===== config.mk =====
export PLATFORM = ihp-sg13g2
export DESIGN_NAME = init_seq_flat
export DESIGN_NICKNAME = d
export VERILOG_FILES = /design/src/rtl/init_seq_pkg.sv /design/src/rtl/init_seq_if.sv /design/src/rtl/sync_2ff.sv /design/src/rtl/init_seq.sv /design/src/flat_wrapper.sv
export SDC_FILE = /design/constraint.sdc
export NUM_CORES = 1
export LEC_CHECK = 0
export ABC_AREA = 0
export BUFFER_PORTS_ARGS = -buffer_cell sg13g2_buf_2
export CORE_AREA = 22 22 92 95
export CTS_BUF_LIST = sg13g2_buf_4
export DETAILED_ROUTE_END_ITERATION = 10
export DIE_AREA = 0 0 114 117
export GPL_ROUTABILITY_DRIVEN = 0
export GPL_TIMING_DRIVEN = 0
export PLACE_DENSITY = 0.95
export SLEW_MARGIN = 40
export SYNTH_ARGS = -nofsm -noshare
export SYNTH_HDL_FRONTEND = slang
export SYNTH_SLANG_ARGS = --single-unit

===== constraint.sdc =====
create_clock -name clk -period 2 [get_ports clk]
set_clock_uncertainty 0.05 [all_clocks]
set_input_delay 0.3 -clock clk [delete_from_list [all_inputs] [get_ports clk]]
set_output_delay 0.3 -clock clk [all_outputs]
set_load 0.02 [all_outputs]

===== src/rtl/init_seq_pkg.sv =====
// Shared definitions for the power-up sequencer: FSM state encoding and default counter width.
package init_seq_pkg;

    typedef enum logic [1:0] {
        IDLE = 2'd0,
        RUN  = 2'd1,
        DONE = 2'd2
    } state_t;

    localparam int CNT_W_DEF = 16;

endpackage


===== src/rtl/init_seq_if.sv =====
// Control/status bundle of the power-up sequencer.
// master: the surrounding system (drives lock and re-init requests).
// slave:  the sequencer itself (drives strobes, pulses and status).
interface init_seq_if #(
    parameter int N_UART = 2,
    parameter int N_CH   = 4
);
    logic                   locked;
    logic                   reinit;
    logic [N_UART-1:0]      latch_baud;
    logic [16*N_UART-1:0]   baud_word;
    logic [N_CH-1:0]        init_pulse;
    logic                   busy;
    logic                   done;
    logic                   lock_err;

    modport master (
        output locked, reinit,
        input  latch_baud, baud_word, init_pulse, busy, done, lock_err
    );

    modport slave (
        input  locked, reinit,
        output latch_baud, baud_word, init_pulse, busy, done, lock_err
    );
endinterface


===== src/rtl/sync_2ff.sv =====
// Generic two-flop synchroniser for slow level signals crossing into clk.
module sync_2ff #(
    parameter int WIDTH = 1
) (
    input  logic             clk,
    input  logic             rst_n,
    input  logic [WIDTH-1:0] d_i,
    output logic [WIDTH-1:0] q_o
);
    logic [WIDTH-1:0] meta_q;
    logic [WIDTH-1:0] sync_q;

    // Two-stage capture; both stages clear to 0 on reset.
    always_ff @(posedge clk or negedge rst_n) begin
        if (!rst_n) begin
            meta_q <= '0;
            sync_q <= '0;
        end else begin
            meta_q <= d_i;
            sync_q <= meta_q;
        end
    end

    assign q_o = sync_q;
endmodule


===== src/rtl/init_seq.sv =====
// Power-up sequencer: after PLL lock runs one timed sequence producing baud-latch
// strobes, per-channel init pulses and a done level. Lock loss aborts (sticky
// lock_err), reinit restarts. All outputs are registered.
module init_seq
    import init_seq_pkg::*;
#(
    parameter int                       CNT_W     = CNT_W_DEF,
    parameter int                       WAIT_LEN  = 200,
    parameter int                       N_UART    = 2,
    parameter int                       BAUD_ST   = 100,
    parameter logic [16*N_UART-1:0]     BAUD_SET  = {N_UART{16'd2}},
    parameter int                       N_CH      = 4,
    parameter logic [CNT_W*N_CH-1:0]    PULSE_ST  = {N_CH{CNT_W'(4)}},
    parameter logic [CNT_W*N_CH-1:0]    PULSE_LEN = {N_CH{CNT_W'(1)}}
) (
    input  logic      clk,
    input  logic      rst,
    init_seq_if.slave bus
);
    logic              locked_s;
    state_t            state_q;
    logic [CNT_W-1:0]  cnt_q;
    logic [N_UART-1:0] latch_q;
    logic [N_CH-1:0]   pulse_q;
    logic              busy_q;
    logic              done_q;
    logic              lock_err_q;
    logic              at_end;
    logic              at_baud;
    logic [N_CH-1:0]   win;

    sync_2ff #(.WIDTH(1)) u_lock_sync (
        .clk   (clk),
        .rst_n (rst),
        .d_i   (bus.locked),
        .q_o   (locked_s)
    );

    assign at_end  = (cnt_q == CNT_W'(WAIT_LEN));
    assign at_baud = (cnt_q == CNT_W'(BAUD_ST));

    // Per-channel window: ST <= cnt < ST+LEN, end computed one bit wider so it cannot wrap.
    for (genvar gi = 0; gi < N_CH; gi++) begin : g_ch
        logic [CNT_W-1:0] st_k;
        logic [CNT_W-1:0] len_k;
        logic [CNT_W:0]   end_k;
        assign st_k    = PULSE_ST[gi*CNT_W +: CNT_W];
        assign len_k   = PULSE_LEN[gi*CNT_W +: CNT_W];
        assign end_k   = {1'b0, st_k} + {1'b0, len_k};
        assign win[gi] = (cnt_q >= st_k) && ({1'b0, cnt_q} < end_k);
    end

    // Sequencer FSM; strobes and pulses are only produced while staying in RUN,
    // so any exit (abort, restart, completion) truncates them on the next cycle.
    always_ff @(posedge clk or negedge rst) begin
        if (!rst) begin
            state_q    <= IDLE;
            cnt_q      <= '0;
            latch_q    <= '0;
            pulse_q    <= '0;
            busy_q     <= 1'b0;
            done_q     <= 1'b0;
            lock_err_q <= 1'b0;
        end else begin
            latch_q <= '0;
            pulse_q <= '0;
            case (state_q)
                IDLE: begin
                    cnt_q  <= '0;
                    done_q <= 1'b0;
                    if (locked_s) begin
                        state_q <= RUN;
                        busy_q  <= 1'b1;
                    end else begin
                        busy_q  <= 1'b0;
                    end
                end
                RUN: begin
                    if (!locked_s) begin
                        state_q    <= IDLE;
                        cnt_q      <= '0;
                        busy_q     <= 1'b0;
                        done_q     <= 1'b0;
                        lock_err_q <= 1'b1;
                    end else if (bus.reinit) begin
                        cnt_q      <= '0;
                        busy_q     <= 1'b1;
                        lock_err_q <= 1'b0;
                    end else if (at_end) begin
                        state_q <= DONE;
                        busy_q  <= 1'b0;
                        done_q  <= 1'b1;
                    end else begin
                        cnt_q   <= cnt_q + 1'b1;
                        latch_q <= {N_UART{at_baud}};
                        pulse_q <= win;
                    end
                end
                DONE: begin
                    if (!locked_s) begin
                        state_q    <= IDLE;
                        cnt_q      <= '0;
                        busy_q     <= 1'b0;
                        done_q     <= 1'b0;
                        lock_err_q <= 1'b1;
                    end else if (bus.reinit) begin
                        state_q    <= RUN;
                        cnt_q      <= '0;
                        busy_q     <= 1'b1;
                        done_q     <= 1'b0;
                        lock_err_q <= 1'b0;
                    end
                end
                default: begin
                    state_q <= IDLE;
                    cnt_q   <= '0;
                    busy_q  <= 1'b0;
                    done_q  <= 1'b0;
                end
            endcase
        end
    end

    assign bus.latch_baud = latch_q;
    assign bus.baud_word  = BAUD_SET;
    assign bus.init_pulse = pulse_q;
    assign bus.busy       = busy_q;
    assign bus.done       = done_q;
    assign bus.lock_err   = lock_err_q;
endmodule

===== src/flat_wrapper.sv =====
// flat-port wrapper written by rule: the top's interface ports become plain ports
module init_seq_flat import init_seq_pkg::*;
#(
    parameter int                       CNT_W     = CNT_W_DEF,
    parameter int                       WAIT_LEN  = 200,
    parameter int                       N_UART    = 2,
    parameter int                       BAUD_ST   = 100,
    parameter logic [16*N_UART-1:0]     BAUD_SET  = {N_UART{16'd2}},
    parameter int                       N_CH      = 4,
    parameter logic [CNT_W*N_CH-1:0]    PULSE_ST  = {N_CH{CNT_W'(4)}},
    parameter logic [CNT_W*N_CH-1:0]    PULSE_LEN = {N_CH{CNT_W'(1)}}
)
  (clk, rst, bus_locked, bus_reinit, bus_latch_baud, bus_baud_word, bus_init_pulse, bus_busy, bus_done, bus_lock_err);
  init_seq_if #(.N_UART(N_UART), .N_CH(N_CH)) bus_i ();
  input  logic clk;
  input  logic rst;
  input wire logic [$bits(bus_i.locked)-1:0] bus_locked;
  input wire logic [$bits(bus_i.reinit)-1:0] bus_reinit;
  output wire logic [$bits(bus_i.latch_baud)-1:0] bus_latch_baud;
  output wire logic [$bits(bus_i.baud_word)-1:0] bus_baud_word;
  output wire logic [$bits(bus_i.init_pulse)-1:0] bus_init_pulse;
  output wire logic [$bits(bus_i.busy)-1:0] bus_busy;
  output wire logic [$bits(bus_i.done)-1:0] bus_done;
  output wire logic [$bits(bus_i.lock_err)-1:0] bus_lock_err;
  assign bus_i.locked = bus_locked;
  assign bus_i.reinit = bus_reinit;
  assign bus_latch_baud = bus_i.latch_baud;
  assign bus_baud_word = bus_i.baud_word;
  assign bus_init_pulse = bus_i.init_pulse;
  assign bus_busy = bus_i.busy;
  assign bus_done = bus_i.done;
  assign bus_lock_err = bus_i.lock_err;
  init_seq #(.CNT_W(CNT_W), .WAIT_LEN(WAIT_LEN), .N_UART(N_UART), .BAUD_ST(BAUD_ST), .BAUD_SET(BAUD_SET), .N_CH(N_CH), .PULSE_ST(PULSE_ST), .PULSE_LEN(PULSE_LEN)) u_core (.clk(clk), .rst(rst), .bus(bus_i));
endmodule

==> results.toml, run 1 <==
[clocking]
htree_num_levels = 2
clkTransAtPathRegs_ns = 0.04
cts_tree = "built"
post_cts_setup_inserts = 0
tritoncts.num_buffers = 5
ctsResizeCount = 0
clk_buf_depth = 2
cts.root.buffer_cell = "sg13g2_buf_4"
cts_hold_repair.buffers = 0
cts.sinks = 25
clock_latency_ns = 0.19

[cells_and_area]
final_cells = 227
final.fill_count = 257
antennaDiodeCount = 0
area_growth_syn_to_layout_pct = 17.3
post_route_cells_drive_above_1_share_pct = 12.3
num-nets-final = 230

[logic_synthesis]
yosys.area.top_type_share_pct = 46.9
synth_commonest_cells = "36 x sg13g2_buf_1, 25 x sg13g2_dfrbpq_1, 16 x sg13g2_nor2_1"
synth_sequential_area_ratio_pct = 46.9
netlist.top_cell.by_area = "sg13g2_dfrbpq_1"
postSynthAreaPerCell_sq_um = 15.2
synth.lib_cells_used.distinct = 30
yosys-top-cells-area = "sg13g2_dfrbpq_1 47%, sg13g2_buf_1 10%, sg13g2_nor2_1 4.4%"
yosysWarnings = 1
postSynthCellCount = 172
yosys.cell_count.top_type = "sg13g2_buf_1"
synth_top_flop_cell = "sg13g2_dfrbpq_1"
synth_seq_cells = 25
post_synth_instance_area_sq_um = 2610

[drt]
initialDrtViolationCount = 73
detail_route.wirelength_um = 4540
post_drt_via_cell_ratio = 4.96
drc_errors = 0
drt_pre_antenna_iters = 4
vias = 1125
routed_wire_length_per_instance_um = 20.0
detail-route-antenna-nets = 0

[setup_path]
critical_path_class = "flop to flop"
setup.worst_path.end_class = "flop"
cp.arrival_ns = 1.23
critPathRequiredTime_ns = 2.03
critical_path.max_fanout = 8
kind_of_start_point_of_the_critical_path = "flop"

[floorplanning]
die_x_um = 114
chipHeight_um = 117
rows = 19
initial_standard_cell_utilization_of_the_core_pct = 52.3
fp.coreArea_sq_um = 5000
full_die_area_sq_um = 13300
floorplan.tapcells = 0
design.portCount = 45

[timing]
fin_tns_setup_ns = 0
timing.final.crit_period_ns = 1.21
fmaxAchievable_mhz = 829
fin_hold_ws_ns = 0.140
layout_worst_path_cycle_share_pct = 60.3
worst_slew_margin_rel_pct = 91.0
pins_over_their_fanout_limit = 0
finalMaxSlewViolations = 0
final-setup-viol-count = 0
timing_worst_slew_pin_value_ns = 0.225
grt_setup_unrepaired = "false"
final-hold-violation-count = 0

[global_routing]
grt_first_pass_wirelength_um = 7050
grt_pass1_vias = 1084
global_route.overflow_total = 0
groute.usage.overall_pct = 4.93
number_of_antenna_violations_at_the_first_check_in_global_routing = 0
pin_count_of_the_biggest_net_entering_global_routing = 9

[pwr]
pwr_density_cell_nw_per_um2 = 311
max-vdd-ir-drop_mv = 1.73
static_leakage_uw = 0.136

[job]
maxCapViolations = 0

[placement]
portbufs = 12
dpl.cell_count = 219
post-dp-hpwl_um = 3700

[outcome]
run_status = "completed"

[min_path]
timing.hold.worst.class = "primary input to flop"
-- flip-flops by register name, summed over array words and instances (netlist names) --
name	flops
u_core.u_lock_sync.meta_q	1
u_core.bus.done	1
u_core.u_lock_sync.q_o	1
u_core.state_q	2
u_core.cnt_q	16
u_core.bus.init_pulse	1
u_core.bus.latch_baud	1
u_core.bus.busy	1
u_core.bus.lock_err	1
-- area by class of cell --
cell class | instances | area [sq um] | area share [%]
multi-input combinational | 99 | 1030 | 33.7
clock inverter | 3 | 16.3 | 0.533
clock buffer | 5 | 72.6 | 2.37
buffer | 40 | 308 | 10.1
inverter | 6 | 32.7 | 1.07
timing repair buffer | 17 | 145 | 4.74
tie | 32 | 232 | 7.58
sequential | 25 | 1220 | 40.0
-- per-layer routing --
| layer | vias up | track usage, % | wire (um) |
|---|---|---|---|
| Metal1 | 639 | - | - |
| Metal2 | 466 | 13.4 | 2660 |
| Metal3 | 20 | 7.02 | 1800 |
| Metal4 | 0 | 0 | 73 |
| Metal5 | - | 0 | 0 |
-- where the power goes --
group	switching (uW)	total, uW	internal [uW]
sequential	4.48	683	678
clock	102	199	96.7
combinational	49.1	71.6	22.5
-- final timing paths --
check,from,slack (ns),cells past startpoint,to
setup reg to reg,u_core.state_q[0],0.79,6,u_core.cnt_q[2]
max in group asynchronous,rst,1.21,3,u_core.cnt_q[13]
setup / recovery,u_core.state_q[0],0.79,6,u_core.cnt_q[2]
hold / removal,bus_locked,0.14,1,u_core.u_lock_sync.meta_q
min in group asynchronous,rst,0.39,2,u_core.cnt_q[15]
hold reg to reg,u_core.u_lock_sync.meta_q,0.15,0,u_core.u_lock_sync.q_o
-- stage by stage --
stage / worst slack (ns) / power, uW / util, % / instance area (sq um)
after floorplan: 0.966 / 743 / - / 2830
after global placement: 0.824 / 756 / 58.8 / 2940
after detailed placement: 0.714 / 760 / 59.5 / 2980
after CTS: 0.794 / 958 / 61.3 / 3060
after global routing: 0.719 / 986 / 61.3 / 3060
final: 0.793 / 953 / 61.3 / 3060
-- worst max-delay path, cell delays in order (launching register included) --
cell and delay [ns]:
sg13g2_dfrbpq_1 0.25, sg13g2_xnor2_1 0.21, sg13g2_or2_1 0.12, sg13g2_buf_2 0.11
sg13g2_buf_2 0.10, sg13g2_buf_1 0.17, sg13g2_nor2_1 0.07
-- logic make-up after synthesis --
group | share of synthesized area, %
AO/OA/AOI/OAI | 7.78
buffers and inverters | 13.1
other | 0.556
multiplexers | 2.78
flip-flops | 46.9
XOR/XNOR | 3.89
AND/OR/NAND/NOR | 25.1
-- cell usage in the layout, fill, tap and decap left out, types with 6 or more instances in the layout --
cell type         n
sg13g2_a21oi_1    8
sg13g2_buf_1     41
sg13g2_buf_2     14
sg13g2_buf_4      7
sg13g2_dfrbpq_1  25
sg13g2_inv_1      9
sg13g2_nand2_1    6
sg13g2_nand3_1    9
sg13g2_nor2_1    16
sg13g2_o21ai_1   12
sg13g2_tielo     30
Note: power is estimated with default switching activity, not from simulation.
==> run 2: changes to the inputs <==
--- a/config.mk
+++ b/config.mk
@@ -7,13 +7,13 @@
 export LEC_CHECK = 0
 export ABC_AREA = 0
 export BUFFER_PORTS_ARGS = -buffer_cell sg13g2_buf_2
-export CORE_AREA = 22 22 92 95
+export CORE_AREA = 22 22 97 100
 export CTS_BUF_LIST = sg13g2_buf_4
 export DETAILED_ROUTE_END_ITERATION = 10
-export DIE_AREA = 0 0 114 117
+export DIE_AREA = 0 0 119 122
 export GPL_ROUTABILITY_DRIVEN = 0
 export GPL_TIMING_DRIVEN = 0
-export PLACE_DENSITY = 0.95
+export PLACE_DENSITY = 0.88
 export SLEW_MARGIN = 40
 export SYNTH_ARGS = -nofsm -noshare
 export SYNTH_HDL_FRONTEND = slang
==> constraint.sdc (replaced) <==
create_clock -name clk -period 1 [get_ports clk]
set_clock_uncertainty 0.05 [all_clocks]
set_input_delay 0.15 -clock clk [delete_from_list [all_inputs] [get_ports clk]]
set_output_delay 0.15 -clock clk [all_outputs]
set_load 0.02 [all_outputs]
==> run 2 against run 1 <==
Register-to-register slack got worse by 0.88 ns. Via count rose by 18%. Cell count rose by 13%. Sequential cell count did not move. The flow now finishes with violations (negative setup slack). Sequential share of layout area fell by 4.1 points. Largest cell class unchanged. Core utilization rose by 0.52 points. Global-route usage rose by 0.15 points.
==> results.toml, run 2 (synthesized netlist as in run 1, its figures left out) <==
[setup_path]
timing.critical_path.buf_inv = 0
startpoint = "u_core.state_q[0]"
timing.critical_path.depth = 4
crit-reg2reg-capture = "u_core.cnt_q[14]"
reg2reg_slack_ns = -0.09
worst_path_max_delay_cell = "sg13g2_o21ai_1"
cp_slowest_stage_delay_ns = 0.29
timing.reg2reg.worst_path_depth = 4
crit_path_cell_trace = "nand2b_2 -> o21ai_1 -> nor4_2 -> mux2_1"
critPathRequiredTime_ns = 1.02
worstReg2RegStart = "u_core.state_q[0]"
setup.worst_path.end_class = "flop"
kind_of_start_point_of_the_critical_path = "flop"
crit_family = "compound AO/OA/AOI/OAI gates"
critical_path.max_fanout = 5
endpoint = "u_core.cnt_q[14]"
cp.arrival_ns = 1.11
critical_path_class = "flop to flop"

[drt]
initialDrtViolationCount = 142
vias = 1331
post_drt_via_cell_ratio = 5.18
drc_errors = 0
detail-route-antenna-nets = 0
routed_wire_length_per_instance_um = 22.2
drt_pre_antenna_iters = 4
detail_route.wirelength_um = 5710

[placement]
placed_area_sq_um = 2980
portbufs = 12
post-dp-hpwl_um = 3840

[clocking]
cts.root.buffer_cell = "sg13g2_buf_4"
clock_latency_ns = 0.19
cts_tree = "built"
clk_buf_depth = 2
tritoncts.num_buffers = 5
htree_num_levels = 2
cts.sinks = 25
clkTransAtPathRegs_ns = 0.05

[pwr]
pwr_density_cell_nw_per_um2 = 555
report.power.total_uw = 1940
static_leakage_uw = 0.157
max-vdd-ir-drop_mv = 3.78

[floorplanning]
chipHeight_um = 122
die_x_um = 119
initial_standard_cell_utilization_of_the_core_pct = 46.2
fp.coreArea_sq_um = 5660
full_die_area_sq_um = 14500
design.portCount = 45
floorplan.tapcells = 0
rows = 20

[cells_and_area]
final_common_cell = "sg13g2_buf_1"
top_register = "u_core.cnt_q"
design_area_sq_um = 3500
post_route_cells_drive_above_1_share_pct = 24.1
final.fill_count = 282
reg_top3 = "u_core.cnt_q x16, u_core.state_q x2"
area_growth_syn_to_layout_pct = 34.0
largest_reg_flops = 16
most_frequent_cells_in_the_layout = "66 x sg13g2_buf_1, 30 x sg13g2_tielo, 16 x sg13g2_dfrbpq_2"
antennaDiodeCount = 0
num-nets-final = 260

[outcome]
violations_in_the_final_reports = "negative setup slack"
run_status = "finished, violations left"

[min_path]
timing.hold.worst.class = "flop to flop"

[global_routing]
grt_first_pass_wirelength_um = 8090
number_of_antenna_violations_at_the_first_check_in_global_routing = 0
grt_pass1_vias = 1193
groute.usage.overall_pct = 5.07
global_route.overflow_total = 0
pin_count_of_the_biggest_net_entering_global_routing = 9

[timing]
pins_over_their_fanout_limit = 0
layout_worst_path_cycle_share_pct = 109
finalMaxSlewViolations = 0
timing_worst_slew_pin_value_ns = 0.319
grt_setup_unrepaired = "true"
fin_hold_ws_ns = 0.148
worst_slack_ns = -0.0872
final-hold-violation-count = 0
worst_slew_margin_rel_pct = 87.3
timing.final.crit_period_ns = 1.09
fmaxAchievable_mhz = 920
final-setup-viol-count = 19

[job]
maxCapViolations = 0
## run 2: cell count changes in the layout (fill, tap and decap cells not counted), sizes merged
cell,before,now
buf,62,91
dlygate4sd3,0,1
## run 2: worst min-delay path by stage
stage / cells past startpoint / to / start / slack (ns)
floorplan: 0 / u_core.u_lock_sync.meta_q / bus_locked / 0.13
global placement: 0 / u_core.u_lock_sync.q_o / u_core.u_lock_sync.meta_q / 0.13
detailed placement: 0 / u_core.u_lock_sync.q_o / u_core.u_lock_sync.meta_q / 0.14
CTS: 0 / u_core.u_lock_sync.q_o / u_core.u_lock_sync.meta_q / 0.15
global route: 0 / u_core.u_lock_sync.q_o / u_core.u_lock_sync.meta_q / 0.15
finish: 0 / u_core.u_lock_sync.q_o / u_core.u_lock_sync.meta_q / 0.15
## run 2: what timing repair did
action / CTS / global route
resized for setup: 20 / 22
hold buffers: 1 / 0
setup buffers: 19 / 11
endpoints found under the setup margin: 21 / 21
pin swaps: 16 / 16
hold endpoints to repair: 1 / 0
## run 2: final cells by class
class / instances / area [sq um] / share of cell area, %
clock buffer: 5 / 72.6 / 2.07
timing repair buffer: 48 / 468 / 13.4
sequential: 25 / 1250 / 35.8
buffer: 39 / 314 / 8.97
clock inverter: 3 / 16.3 / 0.467
inverter: 6 / 32.7 / 0.933
tie: 32 / 232 / 6.64
multi-input combinational: 99 / 1110 / 31.7
## run 2: through the flow
step / instances / utilization (%) / worst slack (ns) / setup TNS, ns
2_1_floorplan: 202 / - / -0.00706 / -0.0212
3_3_place_gp: 214 / 51.9 / -0.0992 / -0.998
3_5_place_dp: 219 / 52.6 / -0.186 / -2.45
4_1_cts: 247 / 58.1 / -0.0368 / -0.366
5_1_grt: 257 / 61.8 / -0.127 / -1.69
6_report: 257 / 61.8 / -0.0872 / -0.627
## run 2: power by group
group          switching, uW  total (uW)  internal, uW
Clock                    208         402           194
Combinational            108         170          62.1
Sequential              8.86        1370          1360
Total                    325        1940          1620
## run 2: metal layers
metal	up-vias	global-route usage (%)	routed length, um	part of all wire, %
Metal1	701	-	-	-
Metal2	568	14.8	3390	59
Metal3	62	6.70	2060	36
Metal4	0	0	266	4.7
Metal5	-	0	0	0
## run 2: worst register-to-register path, delay by kind of cell, from the launching register on
kind | cells | stage delay [ns]
multiplexers | 1 | 0.15
flip-flops | 1 | 0.21
AO/OA/AOI/OAI | 1 | 0.30
AND/OR/NAND/NOR | 2 | 0.27
